### config.mk
export PLATFORM = asap7
export DESIGN_NAME = clk_div_cfg_ctrl
export DESIGN_NICKNAME = d
export VERILOG_FILES = /design/src/rtl/clk_div_cfg_ctrl.sv
export SDC_FILE = /design/constraint.sdc
export NUM_CORES = 1
export LEC_CHECK = 0
export BUFFER_PORTS_ARGS = -buffer_cell BUFx4_ASAP7_75t_R
export CORE_MARGIN = 1.5
export CORE_UTILIZATION = 47
export CORNER = BC
export CTS_BUF_LIST = BUFx4_ASAP7_75t_R BUFx8_ASAP7_75t_R
export CTS_CLUSTER_DIAMETER = 50
export DETAILED_ROUTE_END_ITERATION = 16
export GPL_ROUTABILITY_DRIVEN = 1
export PLACE_DENSITY = 0.68
export SETUP_SLACK_MARGIN = 10.0
export SYNTH_ARGS = -nofsm -noshare
export SYNTH_HDL_FRONTEND = slang
export SYNTH_SLANG_ARGS = --single-unit
export TNS_END_PERCENT = 50
### constraint.sdc
# times in ps, capacitances in fF
create_clock -name i_ref_clk -period 300 [get_ports i_ref_clk]
set_input_delay 60 -clock i_ref_clk [delete_from_list [all_inputs] [get_ports i_ref_clk]]
set_output_delay 60 -clock i_ref_clk [all_outputs]
set_load 10 [all_outputs]
### src/rtl/clk_div_cfg_ctrl.sv
// clk_div_cfg_ctrl: run-time ratio/enable controller for one integer clock
// divider. Ratio changes and disables are deferred to a divided-period
// boundary, followed by a settle window with the divider held off, so the
// divided clock never produces a runt pulse while being reconfigured.
module clk_div_cfg_ctrl #(
  parameter int RATIO_WD    = 8,
  parameter int RESET_RATIO = 8,
  parameter int SETTLE_CYC  = 4
) (
  input  logic                i_ref_clk,
  input  logic                i_rst_n,
  input  logic                i_div_en_req,
  input  logic                i_cfg_valid,
  input  logic [RATIO_WD-1:0] i_cfg_ratio,
  output logic                o_cfg_ready,
  output logic                o_cfg_done,
  output logic                o_cfg_err,
  output logic [RATIO_WD-1:0] o_div_ratio,
  output logic                o_div_clk_en,
  output logic                o_busy
);

  localparam int                  SCNT_WD   = $clog2(SETTLE_CYC + 1);
  localparam logic [SCNT_WD-1:0]  SCNT_LAST = SCNT_WD'(SETTLE_CYC - 1);
  localparam logic [RATIO_WD-1:0] RATIO_RST = RATIO_WD'(RESET_RATIO);

  typedef enum logic [1:0] {
    ST_OFF,
    ST_RUN,
    ST_DRAIN,
    ST_SETTLE
  } state_t;

  state_t              state, state_nxt;
  logic [RATIO_WD-1:0] pcnt, pcnt_nxt;
  logic [RATIO_WD-1:0] ratio_nxt;
  logic [RATIO_WD-1:0] pend_ratio, pend_ratio_nxt;
  logic                pend_vld, pend_vld_nxt;
  logic [SCNT_WD-1:0]  scnt, scnt_nxt;
  logic                en_nxt;
  logic                done_nxt;
  logic                err_nxt;

  logic                xfer;
  logic                cfg_legal;
  logic [RATIO_WD-1:0] ratio_last;
  logic                period_end;
  logic                settle_end;

  // Requests are only taken while the divider ratio is stable (OFF or RUN)
  assign o_cfg_ready = (state == ST_OFF) || (state == ST_RUN);
  assign o_busy      = (state == ST_DRAIN) || (state == ST_SETTLE);
  assign xfer        = i_cfg_valid & o_cfg_ready;
  assign cfg_legal   = xfer & (i_cfg_ratio != '0);
  // o_div_ratio is never 0, so the subtraction cannot wrap
  assign ratio_last  = o_div_ratio - RATIO_WD'(1);
  assign period_end  = (pcnt == ratio_last);
  assign settle_end  = (scnt == SCNT_LAST);

  // Next-state and next-output decode for the reconfiguration sequence
  always_comb begin
    state_nxt      = state;
    pcnt_nxt       = pcnt;
    scnt_nxt       = scnt;
    ratio_nxt      = o_div_ratio;
    pend_vld_nxt   = pend_vld;
    pend_ratio_nxt = pend_ratio;
    en_nxt         = o_div_clk_en;
    done_nxt       = 1'b0;
    err_nxt        = xfer & (i_cfg_ratio == '0);

    case (state)
      ST_OFF: begin
        en_nxt = 1'b0;
        // Divider is stopped, so a new ratio can be applied directly
        if (cfg_legal) begin
          ratio_nxt = i_cfg_ratio;
          done_nxt  = 1'b1;
        end
        if (i_div_en_req) begin
          state_nxt = ST_RUN;
          en_nxt    = 1'b1;
          pcnt_nxt  = '0;
        end
      end

      ST_RUN: begin
        en_nxt   = 1'b1;
        pcnt_nxt = period_end ? '0 : pcnt + RATIO_WD'(1);
        if (cfg_legal) begin
          if (i_cfg_ratio == o_div_ratio) begin
            done_nxt = 1'b1;
          end else begin
            pend_vld_nxt   = 1'b1;
            pend_ratio_nxt = i_cfg_ratio;
            state_nxt      = ST_DRAIN;
          end
        end
        // A disable and a ratio change in the same cycle share one drain
        if (!i_div_en_req) begin
          state_nxt = ST_DRAIN;
        end
      end

      ST_DRAIN: begin
        pcnt_nxt = period_end ? '0 : pcnt + RATIO_WD'(1);
        // Stop the divider exactly at the end of its current period
        if (period_end) begin
          en_nxt    = 1'b0;
          scnt_nxt  = '0;
          state_nxt = ST_SETTLE;
        end
      end

      ST_SETTLE: begin
        en_nxt   = 1'b0;
        scnt_nxt = scnt + SCNT_WD'(1);
        if (settle_end) begin
          scnt_nxt = '0;
          if (pend_vld) begin
            ratio_nxt    = pend_ratio;
            done_nxt     = 1'b1;
            pend_vld_nxt = 1'b0;
          end
          if (i_div_en_req) begin
            state_nxt = ST_RUN;
            en_nxt    = 1'b1;
            pcnt_nxt  = '0;
          end else begin
            state_nxt = ST_OFF;
          end
        end
      end

      default: begin
        state_nxt = ST_OFF;
        en_nxt    = 1'b0;
      end
    endcase
  end

  // State and output registers; reset discards any pending ratio
  always_ff @(posedge i_ref_clk or negedge i_rst_n) begin
    if (!i_rst_n) begin
      state        <= ST_OFF;
      pcnt         <= '0;
      scnt         <= '0;
      o_div_ratio  <= RATIO_RST;
      pend_vld     <= 1'b0;
      pend_ratio   <= '0;
      o_div_clk_en <= 1'b0;
      o_cfg_done   <= 1'b0;
      o_cfg_err    <= 1'b0;
    end else begin
      state        <= state_nxt;
      pcnt         <= pcnt_nxt;
      scnt         <= scnt_nxt;
      o_div_ratio  <= ratio_nxt;
      pend_vld     <= pend_vld_nxt;
      pend_ratio   <= pend_ratio_nxt;
      o_div_clk_en <= en_nxt;
      o_cfg_done   <= done_nxt;
      o_cfg_err    <= err_nxt;
    end
  end

endmodule

Yosys cells after proc, flatten, opt, wreduce, memory -nomap -nowiden
Cells that the tools add are included.
{"block": "word_totals", "reg_bits": 33}
{"block": "op_classes", "muxes": 33, "reduce_logical": 14, "n_bitwise": 4, "n_eq_ne": 15, "addsub": 3}
{"op": "$mux W8", "n": 6}
{"op": "$pmux W8 S3", "n": 1}
{"op": "$eq A8 B8 Y1", "n": 2}
{"op": "$pmux W8 S2", "n": 1}
{"op": "$ne A2 B2 Y1 const B", "n": 7}
{"op": "$mux W1", "n": 12}
{"op": "$mux W2", "n": 6}
{"op": "$add A8 B1 Y8 const B", "n": 1}
{"op": "$logic_not A8 Y1", "n": 1}
{"op": "$pmux W2 S4", "n": 1}
{"op": "$reduce_and A4 Y1", "n": 2}
{"op": "$reduce_bool A8 Y1", "n": 1}
{"op": "$sub A8 B1 Y8 const B", "n": 1}
{"op": "$mux W3", "n": 2}
{"op": "$ne A3 B3 Y1 const B", "n": 2}
{"op": "$pmux W3 S2", "n": 1}
{"op": "$reduce_bool A2 Y1", "n": 3}
{"op": "$reduce_and A5 Y1", "n": 1}
{"op": "$eq A2 B2 Y1 const B", "n": 2}
{"op": "$pmux W1 S4", "n": 1}
{"op": "$add A3 B1 Y3 const B", "n": 1}
{"op": "$and A1 B1 Y1", "n": 3}
{"op": "$eq A3 B2 Y1 const B", "n": 1}
{"op": "$pmux W1 S3", "n": 1}
{"op": "8 further kinds", "n": 9}

Logic depth before layout (Yosys ltp)
Gate-level depths: netlist of the first run.
{"block": "depth", "ltp_word": 7, "depth_mapped": 8, "ltp_nobuf": 5}

Least setup slack after synthesis of the first run
OpenSTA, ideal clock, no wires.
{"block": "synth_timing", "path_kind": "reg2reg", "startpoint": "register state[1]", "endpoint": "register pcnt[1]", "synth_period_minus_slack_ps": 238.5, "slack_ps": 61.5, "stages_incl_launch_ff": 7, "setup_ps": 14.8, "t_arrival_ps": 223.7, "t_required_ps": 285.2, "n_path_buf": 1, "cell_sequence": "DFFASRHQNx1 -> OR2x2 -> BUFx2 -> AOI21x1 -> OR3x1 -> XOR2x2 -> AND3x2"}
{"block": "synth_via", "elab_chain_cells": 3, "elab_cells_between_ends": 7, "cone_classes": "eq/ne: 4; mux: 1; reduce/logical: 2"}
{"item": "start, declared", "line_no": "34", "source": "state_t state, state_nxt;"}
{"item": "start signal, assigned", "line_no": "155", "source": "state <= state_nxt;"}
{"item": "$eq A2 B1 Y1 or $eq A2 B2 Y1 (tied branches)", "line_no": "72", "source": "case (state)"}
{"item": "$reduce_or A2 Y1 (no source line)"}
{"item": "$pmux W8 S3", "line_no": "72"}
{"item": "end signal, assigned", "line_no": "156", "source": "pcnt <= pcnt_nxt;"}
{"item": "end, declared", "line_no": "35", "source": "logic [RATIO_WD-1:0] pcnt, pcnt_nxt;"}
Parallel ways exist; a longest one is shown, timed or not.
A chain may end at the register's enable or synchronous reset.

Worst setup path in the final report of the first run
{"block": "layout_timing", "startpoint": "register o_div_ratio[1]", "endpoint": "register scnt[0]"}
{"block": "layout_via", "elab_chain_cells": 4}
{"item": "start, declared", "line_no": "18", "source": "output logic [RATIO_WD-1:0] o_div_ratio,"}
{"item": "start signal, assigned", "line_no": "158", "source": "o_div_ratio <= ratio_nxt;"}
{"item": "$sub A8 B1 Y8", "line_no": "56", "source": "assign ratio_last = o_div_ratio - RATIO_WD'(1);"}
{"item": "$eq A8 B8 Y1", "line_no": "57", "source": "assign period_end = (pcnt == ratio_last);"}
{"item": "$ne A2 B2 Y1 (no source line)"}
{"item": "$reduce_and A2 Y1 (no source line)"}
{"item": "end signal, assigned", "line_no": "157", "source": "scnt <= scnt_nxt;"}
{"item": "end, declared", "line_no": "39", "source": "logic [SCNT_WD-1:0] scnt, scnt_nxt;"}
No other way between the ends.

==> results.ini, run 1 <==
[layout]
post-route-cell-area_um2=37.60
antenna_cells=0
seq_area_um2=12.51
n_fill_cell=388
final_core_util_pct=56.19
syn_to_final_growth_pct=16.33
multi_input_area_um2=17.26
drive_above_1_share_pct=35.97
fin_nets=289

[critical_path]
start_kind=register
critPathArrivalTime_ps=271
worstRegToRegCells=5
rr_startpoint=o_div_ratio[1]$_DFFE_PN0P_
crit_type=register to register
cp.required_ps=337
cp-startpoint=o_div_ratio[1]$_DFFE_PN0P_
endpoint_kind=register
r2r-end=scnt[0]$_DFFE_PN0P_
reg2reg_setup_slack_ps=66
cp_max_fo=7

[die]
fp-row-count=30
chipHeight_um=11.29
die-area_um2=127.5
start_util_pct=48.30
io_pins=25
die_w_um=11.29
core_area_um2=66.92

[drt]
drt_iter0_markers=79
route.detailed.drc=0
vias=2186
wire_per_inst_um=1.710
via_per_inst=6.467
dr.pass1.iters=4
routed_wl_um=578
final_antenna_net_count=0

[global_routing]
grt_pass1_vias=1962
grt_first_pass_wirelength_um=919
grt_busiest_layer=M2
track_usage_pct=5.659
grt_max_degree=34
grt.m4_usage_pct=2.119
grt_overflow=0
m2_usage_pct=12.86
gr-usage-m3_pct=11.07

[placement]
pre_cts_ws_ps=66.98
dpl-instance-area_um2=36.68
hpwlAfterDp_um=437.2
port_buffers=24
gp_congestion=0.5175

[clock_tree]
post_cts_resized=0
cts_setup_buffers=0
clk_latency_ps=41
numCtsBuffers=5
root_buffer=BUFx4
clkSinkCount=33
h-tree-depth=2
tritoncts=built
path_clk_slew_ps=15
cts_hold_buf=0
cts.path.max_buffers=2

[synth]
syn-instance-count=224
synth_warnings=1
synth_simple_gate_area_share_pct=24.04
synthFlopType=DFFASRHQNx1
avgSynthCellArea_um2=0.1443
synthXorXnorAreaFrac_pct=11.01
netlist_area_um2=32.32
synthArstFlopShare_pct=100.0
yosysSeqAreaShare_pct=38.70
synth-seq-cells=33
synth_fa_ha_area_share_pct=0
synth_cell_types=39
synth_compound_area_share_pct=18.36
synth_comb_area_leader=simple AND/OR/NAND/NOR gates

[timing]
max_slew_margin_pct=68.94
fin_crit_ps=234.3
fmax_ghz=4.268
fin_ws_ps=65.70
skew_ps=2.794
hold_viol_final=0
rsz0062_at_grt=no
drv_slew=0
setup_viol=0
setup_tns_ps=0
fin_crit_sh_pct=78.10
max_slew.worst_pin.slew_ps=99.39

[pwr]
p_leak_nw=18.97
vdd_drop_max_v=0.005878
p_comb_share_pct=61.2
internal_power_mw=0.7057
power_mw=1.243
clkPwrFrac_pct=10.3
pwr-share-seq_pct=28.6
p_per_area_mw_per_mm2=33050
swShare_pct=43.22
p_sw_mw=0.5372

[min_path]
hold_class=input port to async pin

[run_status]
status=finished, final reports clean

[run]
maxCapViolCount=0

-- power by group through the flow --
stage | Sequential (mW) | Combinational, mW | Clock [mW]
6_report | 0.355 | 0.760 | 0.127
5_1_grt | 0.362 | 0.788 | 0.134
4_1_cts | 0.356 | 0.761 | 0.129
3_5_place_dp | 0.360 | 0.760 | 0
3_3_place_gp | 0.359 | 0.754 | 0
2_1_floorplan | 0.338 | 0.709 | 0
-- logic make-up after synthesis --
logic type,Yosys count
simple gates,81
compound gates,51
buf+inv,36
flops,33
xor+xnor,22
other cells,1
-- cells in the final DEF (no fill, tap or decap), drive strengths merged, types with 4 or more instances in the layout --
| cell type | n |
|---|---|
| DFFASRHQN | 33 |
| TIEHI | 33 |
| BUF | 33 |
| INV | 25 |
| NOR2 | 22 |
| AO21 | 19 |
| NAND2 | 13 |
| OA21 | 12 |
| XOR2 | 11 |
| XNOR2 | 11 |
| AND2 | 9 |
| AND4 | 9 |
| AND3 | 8 |
| OR3 | 6 |
| OR4 | 5 |
| OR5 | 4 |
-- worst max-delay path, cell delays in order, from the launching register on --
cell	delay [ps]
DFFASRHQNx1	65
AND4x2	43
XNOR2x2	28
AO221x1	24
OR4x2	40
AO221x2	28
-- flip-flops by register name, summed over array words and instances (netlist names) --
register      flops
o_cfg_done        1
o_cfg_err         1
o_div_clk_en      1
o_div_ratio       8
pcnt              8
pend_ratio        8
pend_vld          1
scnt              3
state             2
-- cells in the mapped netlist (3+ instances only) --
| library cell | number | area (um^2) |
|---|---|---|
| AND2x2 | 9 | 0.7873 |
| AND3x1 | 6 | 0.5249 |
| AND4x1 | 3 | 0.3062 |
| AND4x2 | 6 | 0.6998 |
| AO21x1 | 19 | 1.662 |
| AOI211x1 | 3 | 0.5249 |
| AOI21x1 | 3 | 0.3499 |
| BUFx2 | 3 | 0.2187 |
| BUFx6f | 4 | 0.5832 |
| DFFASRHQNx1 | 33 | 12.51 |
| INVx1 | 21 | 0.9185 |
| INVx2 | 3 | 0.1750 |
| NAND2x1 | 13 | 1.137 |
| NOR2x1 | 22 | 1.925 |
| OA211x2 | 3 | 0.3499 |
| OA21x2 | 12 | 1.225 |
| OR3x1 | 6 | 0.5249 |
| OR4x1 | 4 | 0.4082 |
| OR5x1 | 3 | 0.3499 |
| XNOR2x2 | 9 | 1.443 |
| XOR2x2 | 11 | 1.764 |
-- layer usage --
layer / share of wire, % / wire (um)
M5: 2.1 / 12
M7: 0 / 0
M6: 0 / 0
M3: 49 / 286
M4: 7.3 / 42
M2: 41 / 237
-- worst max path at each step --
stage	cells past startpoint	end	slack (ps)
5_1_grt	5	scnt[0]$_DFFE_PN0P_	61
2_1_floorplan	6	pcnt[1]$_DFFE_PN0P_	62
3_5_place_dp	6	o_div_ratio[6]$_DFFE_PN0P_	67
6_report	5	scnt[0]$_DFFE_PN0P_	66
4_1_cts	5	scnt[0]$_DFFE_PN0P_	68
3_3_place_gp	6	o_div_ratio[2]$_DFFE_PN0P_	68
-- stage by stage --
stage	hold slack, ps	instances
floorplan	34.21	256
global placement	39.59	330
detailed placement	40.37	330
finish	29.56	338
CTS	29.76	338
global route	28.97	338
-- area by class of cell --
type / count / share of cell area, %
multi-input cells: 154 / 45.91
flip-flops and latches: 33 / 33.27
repair buffers: 26 / 6.979
well taps: 60 / 4.653
tie cells: 33 / 3.839
inverters: 24 / 2.908
clock buffers: 7 / 2.288
clock inverters: 1 / 0.1551
(Power assumes the default switching activity.)
==> run 2, diff against run 1 <==
Settings changed: ABC_AREA from default to 1, PLACE_DENSITY 0.68 to 0.7.
Clock period 300 ps to 210 ps, I/O delays scaled along.
==> run 2 against run 1 <==
Compared with the run above:
- the flow now finishes with violations (negative setup slack)
- sequential share of layout area shrank 4.8 points
- clock skew decreased by 0.27 ps
- hold slack worse by 21 ps
- synthesized cell count increased by 14%
- power rose by 71%
- register-to-register slack got worse by 71 ps
- routed wire length increased by 6.2%
==> results.ini, run 2 <==
[run_status]
status=complete, but fails checks
violations=negative setup slack

[synth]
netlist_area_um2=35.49
synth_top_area_share_pct=35.25
synth_largest_area_cell=DFFASRHQNx1
synth_warnings=1
synth-seq-cells=33
syn-instance-count=255
synthArstFlopShare_pct=100.0
avgSynthCellArea_um2=0.1392
synth_cell_types=31
synthTopCellsByArea=DFFASRHQNx1 (35%), NOR2x1 (8.6%), XOR2x2 (8.1%)
synth_most_common_cell=NOR2x1
synthTopCellsByCount=NOR2x1 (35), DFFASRHQNx1 (33), AO21x1 (30)
synthFlopType=DFFASRHQNx1
yosysSeqAreaShare_pct=35.25

[layout]
syn_to_final_growth_pct=23.75
n_fill_cell=391
fin_nets=354
seq_area_um2=12.51
final_core_util_pct=60.73
layout_common_cells=NOR2x1 (37), DFFASRHQNx1 (33), TIEHIx1 (33)
drive_above_1_share_pct=35.67
reg_top3=o_div_ratio (8), pcnt (8), pend_ratio (8)
antenna_cells=0
final_common_cell=NOR2x1
multi_input_area_um2=20.12

[clock_tree]
cts.path.max_buffers=2
root_buffer=BUFx4
cts_hold_buf=0
clkSinkCount=33
path_clk_slew_ps=15
numCtsBuffers=5
h-tree-depth=2
clk_latency_ps=41
tritoncts=built

[drt]
vias=2382
routed_wl_um=614
drt_iter0_markers=31
final_antenna_net_count=0
wire_per_inst_um=1.520
dr.pass1.iters=3
route.detailed.drc=0
via_per_inst=5.896

[timing]
drv_slew=0
rsz0062_at_grt=yes
fin_crit_ps=214.9
setup_viol=10
hold_viol_final=0
max_slew.worst_pin.slew_ps=69.25
fin_crit_sh_pct=102.3
fin_ws_ps=-4.932
fmax_ghz=4.653
max_slew_margin_pct=78.36
skew_ps=2.521

[critical_path]
cp.required_ps=236
crit_type=register to register
cp_max_fo=5
critPathArrivalTime_ps=241
endpoint_kind=register
start_kind=register

[pwr]
clkPwrFrac_pct=7.7
vdd_drop_max_v=0.01007
p_sw_mw=1.020
swShare_pct=47.84
internal_power_mw=1.112
pwr-share-seq_pct=21.3
p_leak_nw=23.85
p_per_area_mw_per_mm2=48540
p_comb_share_pct=71.0
power_mw=2.132

[global_routing]
track_usage_pct=5.723
grt_first_pass_wirelength_um=1029
grt_pass1_vias=2295
grt_overflow=0
grt_max_degree=34

[placement]
gp_congestion=0.5240
port_buffers=24
hpwlAfterDp_um=490.6
pre_cts_ws_ps=-4.367

[min_path]
hold_class=input port to async pin

[die]
io_pins=25
start_util_pct=49.07
chipHeight_um=11.69
die_w_um=11.69
die-area_um2=136.6
fp-row-count=31
core_area_um2=72.32

[run]
maxCapViolCount=0

==> run 2: cell types whose count changed after synthesis, sizes merged, moves of 7 or more <==
cell / delta
AO21: +13
AOI21: +9
NAND2: +17
NOR2: +18
OA21: -10
OAI21: +13
XNOR2: -10
XOR2: +7
==> run 2: layer usage <==
| metal | wire length [um] | GRT usage [%] | up-vias |
|---|---|---|---|
| M7 | 0 | 0 | - |
| M4 | 41 | 1.753 | 20 |
| M5 | 17 | 1.387 | 0 |
| M2 | 240 | 12.36 | 1307 |
| M3 | 314 | 12.18 | 104 |
| M1 | - | - | 951 |
| M6 | 0 | 0 | 0 |
==> run 2: cell families (layout without fill, tap and decap cells) <==
logic type | Yosys count | in the layout | share of synthesized area (%)
AND/OR/NAND/NOR | 98 | 100 | 29.50
flip-flops | 33 | 33 | 35.25
buffers and inverters | 42 | 95 | 8.792
AO/OA/AOI/OAI | 62 | 62 | 17.75
other | 1 | 33 | 0.1233
XOR/XNOR | 19 | 19 | 8.587
==> run 2: path summary, 6_finish.rpt <==
path / startpoint / endpoint / slack, ps / depth (start not counted)
max: o_div_ratio[1]$_DFFE_PN0P_ / scnt[1]$_DFFE_PN0P_ / -5 / 10
min: i_rst_n / o_cfg_done$_DFF_PN0_ / 8 / 1
max reg2reg: o_div_ratio[1]$_DFFE_PN0P_ / scnt[1]$_DFFE_PN0P_ / -5 / 10
min reg2reg: scnt[2]$_DFFE_PN0P_ / scnt[2]$_DFFE_PN0P_ / 43 / 1
max in group asynchronous: i_rst_n / o_div_ratio[3]$_DFFE_PN1P_ / 164 / 1
min in group i_ref_clk: i_cfg_valid / o_cfg_err$_DFF_PN0_ / 18 / 2
==> run 2: stage by stage <==
| step | area [um^2] | setup TNS [ps] | cells | hold WS [ps] |
|---|---|---|---|---|
| global route | 43.92 | -114.1 | 404 | 9.281 |
| floorplan | 37.09 | -311.8 | 287 | 16.21 |
| global placement | 42.57 | -11.04 | 391 | 40.06 |
| finish | 43.92 | -31.12 | 404 | 8.071 |
| detailed placement | 42.57 | -28.72 | 391 | 41.98 |
| CTS | 43.71 | -21.04 | 402 | 11.55 |
==> run 2: critical path: stages (launching register included) <==
cell	delay, ps
DFFASRHQNx1	47
BUFx3	20
NAND3x2	13
BUFx3	19
NOR3x1	12
OAI21x1	9
NAND2x1	17
NOR2x2	14
NAND3x2	18
AOI21x1	16
OAI21x1	11
==> run 2: cell type report <==
cell class,instances,area share [%]
clock buffers,7,1.793
flip-flops and latches,33,28.49
repair buffers,58,12.78
well taps,62,4.117
multi-input cells,181,45.82
tie cells,33,3.287
inverters,30,3.718
==> run 2: power by group through the flow <==
stage	clock (mW)	sequential (mW)	combinational, mW
final	0.165	0.453	1.51
after global routing	0.173	0.460	1.58
after CTS	0.166	0.454	1.51
after detailed placement	0	0.459	1.49
after global placement	0	0.457	1.48
after floorplan	0	0.469	1.22
==> run 2: repair_timing <==
item,CTS,global route
setup endpoints to repair,20,25
endpoints found under the hold margin,0,0
gates cloned,2,0
setup buffers,2,2
pin swaps,10,10
resized for setup,0,2
==> run 3, diff against run 2 <==
--- a/constraint.sdc
+++ b/constraint.sdc
@@ -4,2 +4,2 @@
 set_output_delay 42 -clock i_ref_clk [all_outputs]
-set_load 10 [all_outputs]
+set_load 2 [all_outputs]
==> run 3 against run 2 <==
Compared with the run above:
- the run still ends with negative setup slack unresolved
- register-to-register slack lost 2 ps
- design area up 0.23%
- sequential cell count stayed put
- utilization rose by 0.14 points
- routed wire length is 4.1% lower
- maximum frequency shrank 0.73%
- critical path type unchanged
- critical endpoint is now scnt[2]$_DFFE_PN0P_
- highest routed layer unchanged
==> results.ini, run 3 (synthesis gave the netlist of run 2 again) <==
[drt]
route.detailed.drc=0
m2_length_um=230
final_antenna_net_count=0
wl_m4_um=39
dr.pass1.iters=4
routed_wl_um=589
wire_per_inst_um=1.454
drt_iter0_markers=63
via_per_inst=5.746
vias=2327
wl_m3_um=304

[layout]
reg_top3=o_div_ratio (8), pcnt (8), pend_ratio (8)
n_fill_cell=405
drive_above_1_share_pct=35.28
final_cells=405
fin_nets=354
final_common_cell=NOR2x1
syn_to_final_growth_pct=24.03
post-route-cell-area_um2=44.02
antenna_cells=0
layout_common_cells=NOR2x1 (36), DFFASRHQNx1 (33), TIEHIx1 (33)

[global_routing]
grt_pass1_vias=2258
grt_overflow=0
track_usage_pct=5.585
grt_max_degree=34
grt_first_pass_wirelength_um=1020

[die]
die_w_um=11.69
chipHeight_um=11.69
core_area_um2=72.32
io_pins=25
die-area_um2=136.6
fp-row-count=31
start_util_pct=49.07

[timing]
max_slew_margin_pct=79.91
hold_viol_final=0
max_slew.worst_pin.slew_ps=64.30
drv_slew=0
fmax_ghz=4.618
skew_ps=2.862
fin_ws_ps=-6.522
rsz0062_at_grt=yes
setup_viol=20
fin_crit_ps=216.5
fin_crit_sh_pct=103.1

[clock_tree]
tritoncts=built
clk_latency_ps=41
path_clk_slew_ps=16
cts.path.max_buffers=2
cts_hold_buf=0
root_buffer=BUFx4
clkSinkCount=33
numCtsBuffers=5
h-tree-depth=2

[placement]
port_buffers=24
dpl-instance-area_um2=42.66
gp_congestion=0.5618
dp.cells=392
hpwlAfterDp_um=470.2

[critical_path]
cp_max_fo=5
r2r-end=scnt[2]$_DFFE_PN0P_
critPathArrivalTime_ps=244
cp.required_ps=237
reg2reg_setup_slack_ps=-7
rr_startpoint=o_div_ratio[1]$_DFFE_PN0P_
worstRegToRegCells=9
start_kind=register
endpoint_kind=register
crit_type=register to register

[run_status]
status=complete, but fails checks
violations=negative setup slack

[run]
maxCapViolCount=0

[pwr]
power_mw=2.013
p_per_area_mw_per_mm2=45730
p_leak_nw=23.86
vdd_drop_max_v=0.008711

[min_path]
hold_class=input port to async pin

run 3: changes by cell type in the layout (fill, tap and decap cells not counted), sizes merged:
cell  change
INV       +2
BUF       -1
run 3: how the worst max path moves through the flow:
| stage | slack (ps) | end | start |
|---|---|---|---|
| global placement | -14 | pend_ratio[4]$_DFFE_PN0P_ | o_div_ratio[0]$_DFFE_PN0P_ |
| detailed placement | -17 | pend_ratio[1]$_DFFE_PN0P_ | o_div_ratio[0]$_DFFE_PN0P_ |
| CTS | -9 | pcnt[2]$_DFFE_PN0P_ | o_div_ratio[1]$_DFFE_PN0P_ |
| floorplan | 3 | scnt[1]$_DFFE_PN0P_ | o_div_ratio[0]$_DFFE_PN0P_ |
| finish | -7 | scnt[2]$_DFFE_PN0P_ | o_div_ratio[1]$_DFFE_PN0P_ |
| global route | -12 | pcnt[2]$_DFFE_PN0P_ | o_div_ratio[1]$_DFFE_PN0P_ |
run 3: metal layers:
layer,GRT usage (%),up-vias,share of wire [%]
M1,-,952,-
M2,12.17,1271,39
M3,11.77,83,52
M4,1.812,21,6.6
M5,1.266,0,2.5
M6,0,0,0
M7,0,-,0
run 3: worst max-delay path: stages (launching register included):
cell and delay [ps]:
DFFASRHQNx1 56, NAND2x2 19, NOR2x2 19, NAND2x2 13, NAND2x1 8, XOR2x2 27
NOR2x2 11, NAND3x2 18, AOI21x1 17, AOI21x1 11
run 3: what timing repair did:
action                                  CTS  global route
gates resized for setup                   2             1
endpoints found under the setup margin   23            23
pin swaps                                 8             3
setup buffers                             3             0
cloned                                    2             0
run 3: layout make-up:
cell class	instances	area (um^2)	area share [%]
sequential	33	12.51	28.42
timing repair buffer	58	5.832	13.25
tap	62	1.808	4.107
clock buffer	6	0.6124	1.391
clock inverter	2	0.1166	0.2650
tie	33	1.443	3.279
inverter	30	1.516	3.445
multi-input combinational	181	20.18	45.84
run 3: through the flow:
step	setup slack [ps]	util, %	hold WS (ps)	setup TNS, ps
after CTS	-8.974	60.85	10.95	-105.9
after floorplan	3.091	-	16.21	0
after global routing	-12.47	60.87	9.832	-224.5
after detailed placement	-16.94	58.99	40.15	-251.0
after global placement	-14.34	58.99	39.32	-191.5
final	-6.522	60.87	11.11	-92.95
run 3: power by group:
part / switching [mW] / total, mW / internal [mW]
clock: 0.0823 / 0.154 / 0.0712
sequential: 0.0880 / 0.454 / 0.366
combinational: 0.725 / 1.41 / 0.680
